File: src/rtl/button_direction_input.sv
// button_direction_input
//
// Input conditioner for the four game keys. Each raw active-low KEY pin is
// brought into the clk domain through a two-flop synchroniser, debounced,
// and edge-detected. A pending movement direction is latched from the
// lowest-index key press and held until the game loop consumes it.
//
// Direction encoding (matches the player path):
//   0 = +x (key 0), 1 = +y (key 1), 2 = -x (key 2), 3 = -y (key 3)
//
// Optional feature: define DIR_AUTO_REPEAT_EN to build per-key auto-repeat.
// While a key stays held, it re-arms the direction every REPEAT_CYCLES
// cycles. Without the macro, only press edges set dir_valid.
//
// Parameters:
//   DEBOUNCE_CYCLES  number of stable cycles before a synced level change is
//                    accepted (>= 1)
//   REPEAT_CYCLES    auto-repeat period while a key is held (>= 1). Used only
//                    with DIR_AUTO_REPEAT_EN.
//
// Ports:
//   clk          system clock
//   rst          synchronous, active-low reset
//   btn_n[3:0]   raw keys, 0 = pressed, asynchronous to clk
//   consume      one-cycle pulse from the game loop: pending direction taken
//   held[3:0]    debounced level per key, 1 = pressed
//   press_pulse  one-cycle pulse per key on a debounced press
//   dir_valid    a direction is pending
//   dir[1:0]     pending direction, meaningful while dir_valid = 1

module button_direction_input #(
    parameter int DEBOUNCE_CYCLES = 1000000,
    parameter int REPEAT_CYCLES   = 12500000
) (
    input  logic       clk,
    input  logic       rst,
    input  logic [3:0] btn_n,
    input  logic       consume,
    output logic [3:0] held,
    output logic [3:0] press_pulse,
    output logic       dir_valid,
    output logic [1:0] dir
);

    // A one-cycle debounce window still needs a 1-bit counter.
    localparam int              DB_W    = (DEBOUNCE_CYCLES > 1) ? $clog2(DEBOUNCE_CYCLES) : 1;
    localparam logic [DB_W-1:0] DB_LAST = DB_W'(DEBOUNCE_CYCLES - 1);

    if (DEBOUNCE_CYCLES < 1 || REPEAT_CYCLES < 1) begin : g_param_check
        $error("button_direction_input: DEBOUNCE_CYCLES and REPEAT_CYCLES must be >= 1");
    end

    // ------------------------------------------------------------------
    // Two-flop synchroniser. Both stages reset to 1, which is "released"
    // on the active-low pins.
    // ------------------------------------------------------------------
    logic [3:0] sync1_reg;
    logic [3:0] sync2_reg;
    logic [3:0] sync;

    always_ff @(posedge clk) begin
        if (!rst) begin
            sync1_reg <= 4'b1111;
            sync2_reg <= 4'b1111;
        end else begin
            sync1_reg <= btn_n;
            sync2_reg <= sync1_reg;
        end
    end

    // Invert after the second stage so 1 = pressed from here on.
    assign sync = ~sync2_reg;

    // Sources that may set the pending direction: press edges, plus
    // auto-repeat ticks when that feature is built.
    logic [3:0] dir_src;

`ifdef DIR_AUTO_REPEAT_EN
    localparam int              RP_W    = (REPEAT_CYCLES > 1) ? $clog2(REPEAT_CYCLES) : 1;
    localparam logic [RP_W-1:0] RP_LAST = RP_W'(REPEAT_CYCLES - 1);
    logic [3:0] repeat_pulse;
`endif

    // ------------------------------------------------------------------
    // Per-key debounce and press detection.
    // ------------------------------------------------------------------
    generate
        for (genvar gi = 0; gi < 4; gi++) begin : g_key
            logic [DB_W-1:0] db_cnt_reg;
            logic            held_reg;
            logic            press_reg;

            always_ff @(posedge clk) begin
                if (!rst) begin
                    db_cnt_reg <= '0;
                    held_reg   <= 1'b0;
                    press_reg  <= 1'b0;
                end else begin
                    press_reg <= 1'b0;
                    if (sync[gi] == held_reg) begin
                        // Input agrees with the accepted level: any bounce
                        // in progress is discarded.
                        db_cnt_reg <= '0;
                    end else if (db_cnt_reg == DB_LAST) begin
                        held_reg   <= sync[gi];
                        db_cnt_reg <= '0;
                        // Pulse coincides with the first cycle held reads 1;
                        // releases do not pulse.
                        press_reg  <= sync[gi];
                    end else begin
                        db_cnt_reg <= db_cnt_reg + 1'b1;
                    end
                end
            end

            assign held[gi]        = held_reg;
            assign press_pulse[gi] = press_reg;

`ifdef DIR_AUTO_REPEAT_EN
            logic [RP_W-1:0] rp_cnt_reg;
            logic            rp_reg;

            always_ff @(posedge clk) begin
                if (!rst) begin
                    rp_cnt_reg <= '0;
                    rp_reg     <= 1'b0;
                end else begin
                    rp_reg <= 1'b0;
                    // The press itself already set the direction, so the
                    // repeat period starts counting from the press pulse.
                    if (!held_reg || press_reg) begin
                        rp_cnt_reg <= '0;
                    end else if (rp_cnt_reg == RP_LAST) begin
                        rp_cnt_reg <= '0;
                        rp_reg     <= 1'b1;
                    end else begin
                        rp_cnt_reg <= rp_cnt_reg + 1'b1;
                    end
                end
            end

            assign repeat_pulse[gi] = rp_reg;
            assign dir_src[gi]      = press_reg | rp_reg;
`else
            assign dir_src[gi]      = press_reg;
`endif
        end
    endgenerate

    // ------------------------------------------------------------------
    // Lowest set bit of dir_src wins when several keys fire together.
    // ------------------------------------------------------------------
    logic [1:0] dir_sel;

    always_comb begin
        dir_sel = 2'd0;
        for (int i = 3; i >= 0; i--) begin
            if (dir_src[i]) begin
                dir_sel = 2'(i);
            end
        end
    end

    // ------------------------------------------------------------------
    // Pending direction latch. A new press always wins over a consume in
    // the same cycle, and overwrites an unconsumed direction.
    // ------------------------------------------------------------------
    always_ff @(posedge clk) begin
        if (!rst) begin
            dir_valid <= 1'b0;
            dir       <= 2'd2;   // game loop starts moving -x
        end else if (|dir_src) begin
            dir       <= dir_sel;
            dir_valid <= 1'b1;
        end else if (consume && dir_valid) begin
            dir_valid <= 1'b0;
        end
    end

endmodule

File: config.mk
export PLATFORM = ihp-sg13g2
export DESIGN_NAME = button_direction_input
export DESIGN_NICKNAME = d
export VERILOG_FILES = /design/src/rtl/button_direction_input.sv
export SDC_FILE = /design/constraint.sdc
export NUM_CORES = 1
export LEC_CHECK = 0
export ABC_AREA = 1
export BUFFER_PORTS_ARGS = -buffer_cell sg13g2_buf_2
export CAP_MARGIN = 0
export CORE_MARGIN = 24
export CORE_UTILIZATION = 45
export DETAILED_ROUTE_END_ITERATION = 7
export PLACE_DENSITY = 0.77
export SLEW_MARGIN = 15
export SYNTH_ARGS = -nofsm -noshare
export SYNTH_HDL_FRONTEND = slang
export SYNTH_SLANG_ARGS = --single-unit
File: constraint.sdc
create_clock -name clk -period 1.4 [get_ports clk]
set_input_delay 0.07 -clock clk [delete_from_list [all_inputs] [get_ports clk]]
set_output_delay 0.07 -clock clk [all_outputs]
set_load 0.02 [all_outputs]
# Yosys cells after proc, flatten, opt, wreduce, memory -nomap -nowiden
# Cells that the tools add are included.
# op_classes
eq_ne	8
div	0
bitwise_logic	10
n_reduce_logical	15
mux	6
addsub	4
n_shift	0
magnitude_cmp	0
multipliers	0
# ops
operator	count
20-bit by 1-bit adder with 20-bit output, second input constant	4
20-bit equality test, second input constant	4
3-bit OR reduction	8
1-bit NOT	9
2-bit 2-to-1 mux	4
2-bit AND reduction	4
1-bit equality test	4
4-bit NOT	1
4-bit OR reduction	1
1-bit 2-to-1 mux	2
2-bit nonzero test	1
1-bit logical AND	1
# totals
latchBits	0
ram_bits	0
inputBits	7
regBits	99
elab_cells	59
n_memories	0
mem_bits_ro	0

# Logic depth before layout (Yosys ltp)
# Gate-level depths: netlist (run 1).
# depth
word_depth	4
ltp_mapped	15

# Worst setup path after synthesis (run 1)
# No wires, ideal clock.
# synth_timing
path_type	register to register
from	reg g_key[3].db_cnt_reg[0]
to	reg g_key[3].db_cnt_reg[19]
path_buffers	0
slack_ps	-158
setup_ps	119
path_stages_with_launch	12
t_arrival_ps	1439
cell_sequence	dfrbpq_1 > nand3_1 > nor2b_2 > nand4_1 > nor3_2 > nand3_1 > nor3_2 > nand3_1 > nor3_2 > nand2_2 > nand2_2 > nor2b_2
# synth_via
elab_chain_cells	2
word_cells_on_any_way	3
# synth_lines
element	line	text
start: declaration	89	logic [DB_W-1:0] db_cnt_reg;
start signal: assignment	111	db_cnt_reg <= db_cnt_reg + 1'b1;
branches (longest 2 deep; another with 20-bit by 1-bit adder with 20-bit output)	-	
# Several ways; the timed one is not identified.
# A chain may end at the register's enable or synchronous reset.

# Worst setup path after layout (run 1)
# layout_timing
from	reg g_key[0].db_cnt_reg[1]
to	reg g_key[0].db_cnt_reg[14]
# layout_via
elab_chain_cells	2
word_cells_on_any_way	3
# layout_lines
element	line
start: declaration	89
start signal: assignment	111
branches (longest 2 deep; another with 20-bit by 1-bit adder with 20-bit output)	-
# Several ways; the timed one is not identified.

==> impl_metrics.tcl, run 1 <==
set metrics [dict create \
    antenna_left 0 \
    tns_ns -2.91 \
    required_ns 1.62 \
    synth_area_sq_um 8140 \
    leakage_nw 455 \
    layout_min_cycle_time_ns 1.65 \
    ys_types 23 \
    ys_ff_latch 99 \
    critical-path-max-stage-delay_ns 0.19 \
    cpMostUsedCell "nand2_2" \
    gp_congestion 0.489 \
    drt-initial-drc-count 144 \
    cts_buffers 17 \
    cp_num_buf_inv 5 \
    synth.avg_cell_area_sq_um 16.3 \
    fin_ws_ns -0.248 \
    violations "fanout limit, setup timing" \
    die_area_sq_um 33300 \
    grt_usage_pct 5.63 \
    setup_viol 24 \
    grt_max_degree 17 \
    cap_violations 0 \
    nets 766 \
    critPathSlowestCell "dfrbpq_2" \
    reg2reg_depth 18 \
    holdCritStartpoint "btn_n[0]" \
    cp-end-kind "flip-flop" \
    cts_num_sinks 99 \
    r2r_setup_slack_ns -0.25 \
    diodes 0 \
    synthTopCellsByArea "dfrbpq_1 60%, nor2_1 8.6%, nor3_1 8.0%" \
    port_buffers 17 \
    firstDrtPassIters 4 \
    hold_end "sync1_reg[0]" \
    crit_arrival_ns 1.87 \
    hold_viol 0 \
    ys.flop_type "dfrbpq_1" \
    timing.fmax_mhz 607 \
    die-height_um 182 \
    die_w_um 182 \
    placementRows 34 \
    ir_drop_v 0.00554 \
    insertion_delay_ns 0.34 \
    synth_top_area_share_pct 59.6 \
    startpoint "g_key[0].db_cnt_reg[1]" \
    drc 0 \
    area_growth_pct 31.8 \
    power_mw 5.50 \
    wl_per_cell_um 16.6 \
    post-route-util_pct 62.1 \
    slew-limit-headroom_pct 92.2 \
    powerDensity_nw_per_um2 513 \
    design.core.area_sq_um 17300 \
    cts_max_path_buffers 2 \
    timing.rr.start "g_key[0].db_cnt_reg[1]" \
    hold_path.class "in2reg" \
    rsz0062_at_grt "true" \
    cts_root_buffer "buf_4" \
    antenna_found_initial 0 \
    yosysMostFrequentCell "dfrbpq_1" \
    dp_cells 669 \
    ys_warn_count 1 \
    viasPerCell 4.90 \
    vias 3773 \
    finalWirelength_mm 12.8 \
    grt-ovfl-total 0 \
    crit_chain "nand2_2 > nor2b_2 > buf_1 > nand2_2 > nor2b_2 > nand2_2 > nor2b_2 > nand2_2 > nor2_2 > nand2_2 > nor2b_2 > nand3_1 > buf_1 > buf_2 > nor3_2 > buf_2 > buf_2 > nor3_2" \
    path_delay_family "simple AND/OR/NAND/NOR gates" \
    whs_path_depth 3 \
    taps 0 \
    path_max_fanout 2 \
    critical_path_class "reg2reg" \
    cts_tree "built" \
    status "finished with violations" \
    fin_crit_sh_pct 118 \
    reg2reg_to "g_key[0].db_cnt_reg[14]" \
    worst_clock_skew_ns 0.00362 \
    drv_fanout 1 \
    dpl.hpwl_mm 8.68 \
    tightest_slew_ns 0.196 \
    synth_largest_area_cell "dfrbpq_1" \
    clkTransAtPathRegs_ns 0.04 \
    initial_core_util_pct 47.1 \
    ys_seq_area_share_pct 59.6 \
    boundaryPins 18 \
    final-max-slew-violation-count 0 \
    htree_levels 4 \
    fin_cells 770 \
    largest_register_ffs 80 \
    grt_first_pass_wirelength_mm 22.2 \
    drive_above_1_share_pct 18.2 \
    crit_path_start_kind "flip-flop" \
    syn_inst 500 \
    grt_pass1_vias 3923 \
    synth_common_cells "99 x dfrbpq_1, 97 x nor2_1, 72 x nor3_1, 71 x inv_1, 39 x nand2_1" \
]
per-stage QoR:
step,worst slack (ns),cell area (sq um),hold WS [ns]
after floorplan,-0.158,8870,0.167
after global placement,-0.0587,9420,0.231
after detailed placement,-0.144,9420,0.231
after CTS,-0.122,10600,0.233
after global routing,-0.412,10700,0.235
final,-0.248,10700,0.257
layer usage:
metal	part of all wire (%)	vias to the layer above	routed length [um]	track usage [%]
Metal1	-	2102	-	-
Metal2	58	1594	7420	14.8
Metal3	38	77	4890	7.99
Metal4	3.9	0	497	0.576
Metal5	0	-	0	0
where the power goes:
| part | switching (mW) | internal (mW) |
|---|---|---|
| clock | 0.700 | 0.891 |
| combinational | 0.0596 | 0.0331 |
| sequential | 0.00407 | 3.81 |
| total | 0.764 | 4.74 |
cell type report:
type                    count  area [sq um]
repair buffers            156          1310
multi-input cells         315          2980
fillers                   914          6540
flip-flops and latches     99          4860
clock buffers              17           392
inverters                  71           399
tie cells                  99           719
clock inverters            13          70.8
how the worst max path moves through the flow:
stage	cells after the start	end	slack, ns
5_1_grt	16	g_key[0].db_cnt_reg[18]	-0.41
6_report	18	g_key[0].db_cnt_reg[14]	-0.25
4_1_cts	15	g_key[0].db_cnt_reg[19]	-0.12
3_5_place_dp	11	g_key[3].db_cnt_reg[19]	-0.14
3_3_place_gp	16	g_key[0].db_cnt_reg[15]	-0.06
2_1_floorplan	11	g_key[3].db_cnt_reg[19]	-0.16
cell usage in the layout (no fill, tap or decap), drive strengths merged:
| cell | instances |
|---|---|
| buf | 167 |
| o21ai | 8 |
| dfrbpq | 99 |
| nand2 | 46 |
| tiehi | 99 |
| nor4 | 6 |
| and3 | 2 |
| nor3 | 82 |
| a21oi | 7 |
| or2 | 3 |
| dlygate4sd3 | 6 |
| nand2b | 10 |
| inv | 84 |
| xor2 | 4 |
| nand3 | 18 |
| nand4 | 8 |
| nor2 | 101 |
| nor2b | 14 |
| and2 | 6 |
worst min-delay path, cell delays in order:
cell,delay (ns)
dlygate4sd3_1,0.34
buf_2,0.07
nand2b_1,0.06
kinds of logic (layout without fill, tap and decap cells):
family / Yosys count / after routing / share of synthesized area, %
other cells: 1 / 99 / 0.0892
simple gates: 296 / 296 / 31.9
buf+inv: 85 / 257 / 6.00
flops: 99 / 99 / 59.6
xor+xnor: 4 / 4 / 0.713
compound gates: 15 / 15 / 1.67
repair_timing:
action                                  CTS  global route
pin swaps                                19            20
resized for setup                        20            50
endpoints found under the hold margin     8             0
endpoints found under the setup margin   19            71
hold buffers                              6             0
setup buffers                            73            23
(Power assumes the default switching activity.)
==> inputs of run 2 (changes only) <==
Settings changed: BUFFER_PORTS_ARGS -buffer_cell sg13g2_buf_2 to unset, DONT_BUFFER_PORTS set to 1, PLACE_DENSITY 0.77 to 0.76.
Clock period 1.4 ns to 1.5 ns, I/O delays scaled along.
==> impl_metrics.tcl, run 2 (synthesized netlist as in run 1, its figures left out) <==
set metrics [dict create \
    mostFrequentLayoutCells "99 x tiehi, 92 x dfrbpq_1, 88 x nor2_1, 79 x buf_1, 75 x inv_1" \
    drt-initial-drc-count 142 \
    p_comb_share_pct 1.5 \
    endpoint "g_key[2].db_cnt_reg[18]" \
    rsz0062_at_grt "true" \
    cap_violations 0 \
    timing.fmax_mhz 621 \
    ir_drop_v 0.00539 \
    grtUsagemetal2_pct 12.2 \
    p_int_mw 4.41 \
    layout_min_cycle_time_ns 1.61 \
    grt.busiest_layer "Metal2" \
    nets 710 \
    cts_root_buffer "buf_4" \
    hold_path.class "in2reg" \
    wl_metal4_um 288 \
    violations "fanout limit, setup timing" \
    largest_register_ffs 80 \
    antenna_left 0 \
    wl_metal2_mm 6.47 \
    dpl.hpwl_mm 8.09 \
    cts_tree "built" \
    setup_viol 14 \
    cp-end-kind "flip-flop" \
    power_switching_mw 0.697 \
    vias 3497 \
    grt_max_degree 17 \
    design.core.area_sq_um 17300 \
    slew-limit-headroom_pct 89.8 \
    fin_ws_ns -0.111 \
    whs_path_depth 2 \
    viasPerCell 4.90 \
    diodes 0 \
    drc 0 \
    required_ns 1.71 \
    crit_arrival_ns 1.83 \
    boundaryPins 18 \
    port_buffers 0 \
    final_common_cell "tiehi" \
    antenna_found_initial 0 \
    dp_cells 626 \
    startpoint "g_key[2].db_cnt_reg[1]" \
    htree_levels 4 \
    grt_pass1_vias 3492 \
    initial_core_util_pct 47.1 \
    wl_per_cell_um 15.8 \
    cts_max_path_buffers 2 \
    grt_first_pass_wirelength_mm 19.2 \
    finalWirelength_mm 11.3 \
    critical_path_class "reg2reg" \
    clkTransAtPathRegs_ns 0.04 \
    die_w_um 182 \
    firstDrtPassIters 4 \
    worst_clock_skew_ns 0.00440 \
    power_mw 5.11 \
    hold_viol 0 \
    powerDensity_nw_per_um2 501 \
    r2r_setup_slack_ns -0.11 \
    final-max-slew-violation-count 0 \
    leakage_nw 485 \
    taps 0 \
    cts_buffers 17 \
    tns_ns -0.602 \
    cts_num_sinks 99 \
    gp_congestion 0.494 \
    timing.rr.start "g_key[2].db_cnt_reg[1]" \
    fin_crit_sh_pct 107 \
    drv_fanout 1 \
    reg2reg_to "g_key[2].db_cnt_reg[18]" \
    fin_cells 714 \
    wl_metal3_mm 4.53 \
    area_growth_pct 25.3 \
    path_max_fanout 3 \
    grtUsagemetal3_pct 7.58 \
    grt-ovfl-total 0 \
    drive_above_1_share_pct 14.3 \
    status "finished with violations" \
    power_frac_clock_pct 28.8 \
    reg2reg_depth 12 \
    crit_path_start_kind "flip-flop" \
    insertion_delay_ns 0.34 \
    swShare_pct 13.6 \
    die-height_um 182 \
    placementRows 34 \
    place_ws_ns -0.0710 \
    grt_usage_pct 4.81 \
    gr-usage-metal4_pct 0 \
    pwr-share-seq_pct 69.7 \
    die_area_sq_um 33300 \
    tightest_slew_ns 0.256 \
]
## run 2: timing repair
action | in CTS | in global routing
gates cloned | 0 | 0
hold buffers | 6 | 0
resized for setup | 7 | 46
setup buffers | 34 | 25
pin swaps | 9 | 22
endpoints found under the setup margin | 12 | 43
endpoints found under the hold margin | 13 | 0
## run 2: cell type report
class / count / area, sq um
fillers: 920 / 7080
flip-flops and latches: 99 / 4860
multi-input cells: 315 / 2920
repair buffers: 100 / 827
tie cells: 99 / 719
inverters: 71 / 403
clock buffers: 17 / 392
clock inverters: 13 / 70.8
## run 2: worst min-delay path by stage
stage                     startpoint           end
after floorplan             btn_n[0]  sync1_reg[0]
after global placement           rst        dir[1]
after detailed placement         rst        dir[1]
after CTS                   btn_n[1]  sync1_reg[1]
after global routing        btn_n[3]  sync1_reg[3]
final                       btn_n[3]  sync1_reg[3]
## run 2: worst max-delay path, stage by stage (launching register included)
cell      delay, ns
dfrbpq_2       0.19
nand2_2        0.06
nor3_2         0.10
nand4_1        0.16
nor3_2         0.11
nand3_1        0.12
nor3_2         0.12
nand3_1        0.18
buf_1          0.12
nor3_2         0.09
buf_2          0.11
o21ai_1        0.07
nor2b_1        0.06
## run 2: per-stage QoR
step                      instance area, sq um  util [%]  hold slack, ns
after detailed placement                  9060      52.4           0.167
final                                    10200      59.0           0.205
after global placement                    9060      52.4           0.161
after global routing                     10200      59.0           0.185
after floorplan                           8850         -           0.172
after CTS                                 9900      57.3           0.178
## run 2: per-layer routing
metal / vias to the layer above / part of all wire, %
Metal5: - / 0
Metal3: 62 / 40
Metal4: 0 / 2.6
Metal2: 1443 / 57
Metal1: 1992 / -
## run 2: power by group through the flow
stage                     Sequential (mW)  Combinational, mW  Clock [mW]
final                                3.56             0.0750        1.47
after detailed placement             3.60             0.0538           0
after global routing                 3.56             0.0864        1.61
after floorplan                      3.60             0.0473           0
after global placement               3.60             0.0535           0
after CTS                            3.56             0.0667        1.52
==> inputs of run 3 (changes only) <==
Settings changed: SETUP_SLACK_MARGIN set to 0.15.
==> impl_metrics.tcl, run 3 (synthesized netlist as in run 1, its figures left out) <==
set metrics [dict create \
    status "finished with violations" \
    violations "fanout limit, setup timing" \
    htree_levels 4 \
    grt_first_pass_wirelength_mm 21.0 \
    place_ws_ns -0.0463 \
    drt-initial-drc-count 250 \
    required_ns 1.72 \
    finalWirelength_mm 14.1 \
    power_mw 5.15 \
    taps 0 \
    drv_fanout 1 \
    dp_cells 622 \
    placementRows 34 \
    grt-ovfl-total 0 \
    wl_per_cell_um 18.0 \
    cts_buffers 17 \
    cp-end-kind "flip-flop" \
    vias 3957 \
    whs_path_depth 2 \
    powerDensity_nw_per_um2 460 \
    cts_num_sinks 99 \
    hold_viol 0 \
    boundaryPins 18 \
    initial_core_util_pct 47.1 \
    r2r_setup_slack_ns -0.07 \
    ir_drop_v 0.00375 \
    final_common_cell "buf_1" \
    cts_root_buffer "buf_4" \
    crit_arrival_ns 1.80 \
    area_growth_pct 37.6 \
    holdCritStartpoint "btn_n[3]" \
    drive_above_1_share_pct 24.8 \
    reg2reg_to "g_key[0].db_cnt_reg[19]" \
    hold_path.class "in2reg" \
    slew-limit-headroom_pct 91.3 \
    holdWs_ns 0.201 \
    insertion_delay_ns 0.34 \
    cts_tree "built" \
    crit_path_start_kind "flip-flop" \
    fin_crit_sh_pct 105 \
    setup_viol 24 \
    die-height_um 182 \
    hold_end "sync1_reg[3]" \
    firstDrtPassIters 5 \
    grt_usage_pct 5.33 \
    cap_violations 0 \
    grt_max_degree 17 \
    fin_cells 783 \
    mostFrequentLayoutCells "123 x buf_1, 99 x tiehi, 89 x dfrbpq_1, 70 x nor2_1, 66 x inv_1" \
    gp_congestion 0.496 \
    antenna_left 0 \
    worst_clock_skew_ns 0.00396 \
    nets 779 \
    cts_max_path_buffers 2 \
    n_fill_cell 821 \
    clkTransAtPathRegs_ns 0.04 \
    viasPerCell 5.05 \
    tightest_slew_ns 0.219 \
    layout_min_cycle_time_ns 1.57 \
    leakage_nw 445 \
    drc 0 \
    path_max_fanout 4 \
    die_w_um 182 \
    critical_path_class "reg2reg" \
    diodes 0 \
    final-max-slew-violation-count 0 \
    reg2reg_depth 16 \
    die_area_sq_um 33300 \
    fin_ws_ns -0.0729 \
    design.core.area_sq_um 17300 \
    largest_register_ffs 80 \
    dpl.hpwl_mm 8.28 \
    rsz0062_at_grt "true" \
    port_buffers 0 \
    grt_pass1_vias 3606 \
    antenna_found_initial 0 \
    timing.fmax_mhz 636 \
    timing.rr.start "g_key[0].db_cnt_reg[1]" \
]
run 3: changes by cell type in the layout (fill, tap and decap cells not counted), sizes merged:
| cell | change |
|---|---|
| buf | +69 |
run 3: worst max-delay path: stages, from the launching register on:
cell and delay [ns]:
dfrbpq_2 0.19, nand2_2 0.06, nor2b_2 0.06, nand2_2 0.06, nor2b_2 0.06, nand2_2 0.06
nor2b_2 0.07, nand2_2 0.06, nor2_2 0.07, nand2_2 0.07, nor2b_2 0.07, nand3_1 0.14
nor4_2 0.21, buf_1 0.12, nand3_1 0.08, nand2_1 0.06, nor2b_1 0.03
run 3: final cells by class:
type                    instances  area [sq um]  area share, %
multi-input cells             315          3230           28.9
clock buffers                  17           392           3.50
tie cells                      99           719           6.42
inverters                      71           426           3.81
clock inverters                13          70.8          0.632
repair buffers                169          1490           13.3
flip-flops and latches         99          4870           43.5
run 3: per-stage QoR:
step / util (%) / area [sq um] / setup TNS, ns
final: 64.8 / 11200 / -0.675
after global routing: 64.8 / 11200 / -5.26
after CTS: 60.1 / 10400 / -0.0453
after detailed placement: 52.4 / 9040 / -0.156
after global placement: 52.4 / 9040 / 0
after floorplan: - / 8870 / -0.231
run 3: how the worst max path moves through the flow:
stage / startpoint / endpoint / slack [ns] / cells after the start
floorplan: g_key[3].db_cnt_reg[1] / g_key[3].db_cnt_reg[19] / -0.06 / 11
global placement: g_key[2].db_cnt_reg[1] / g_key[2].db_cnt_reg[19] / 0.01 / 11
detailed placement: g_key[0].db_cnt_reg[0] / g_key[0].db_cnt_reg[16] / -0.05 / 15
CTS: g_key[0].db_cnt_reg[2] / g_key[0].db_cnt_reg[16] / -0.03 / 14
global route: g_key[3].db_cnt_reg[0] / g_key[3].db_cnt_reg[16] / -0.24 / 12
finish: g_key[0].db_cnt_reg[1] / g_key[0].db_cnt_reg[19] / -0.07 / 16
run 3: metal layers:
metal / share of wire (%) / global-route usage [%] / wire [um] / vias up
Metal5: 0 / 0 / 0 / -
Metal4: 5.5 / 0.134 / 772 / 0
Metal3: 38 / 7.44 / 5290 / 132
Metal2: 57 / 14.6 / 8020 / 1687
Metal1: - / - / - / 2138
run 3: repair_timing:
action | 4_1_cts | 5_1_grt
pin swaps | 26 | 35
cloned | 0 | 0
setup endpoints to repair | 35 | 77
gates resized for setup | 62 | 96
hold buffers | 6 | 0
setup buffers | 72 | 51
hold endpoints to repair | 12 | 0
run 3: power by group:
group | internal [mW] | switching (mW)
Sequential | 3.56 | 0.00343
Combinational | 0.0295 | 0.0566
Clock | 0.831 | 0.669
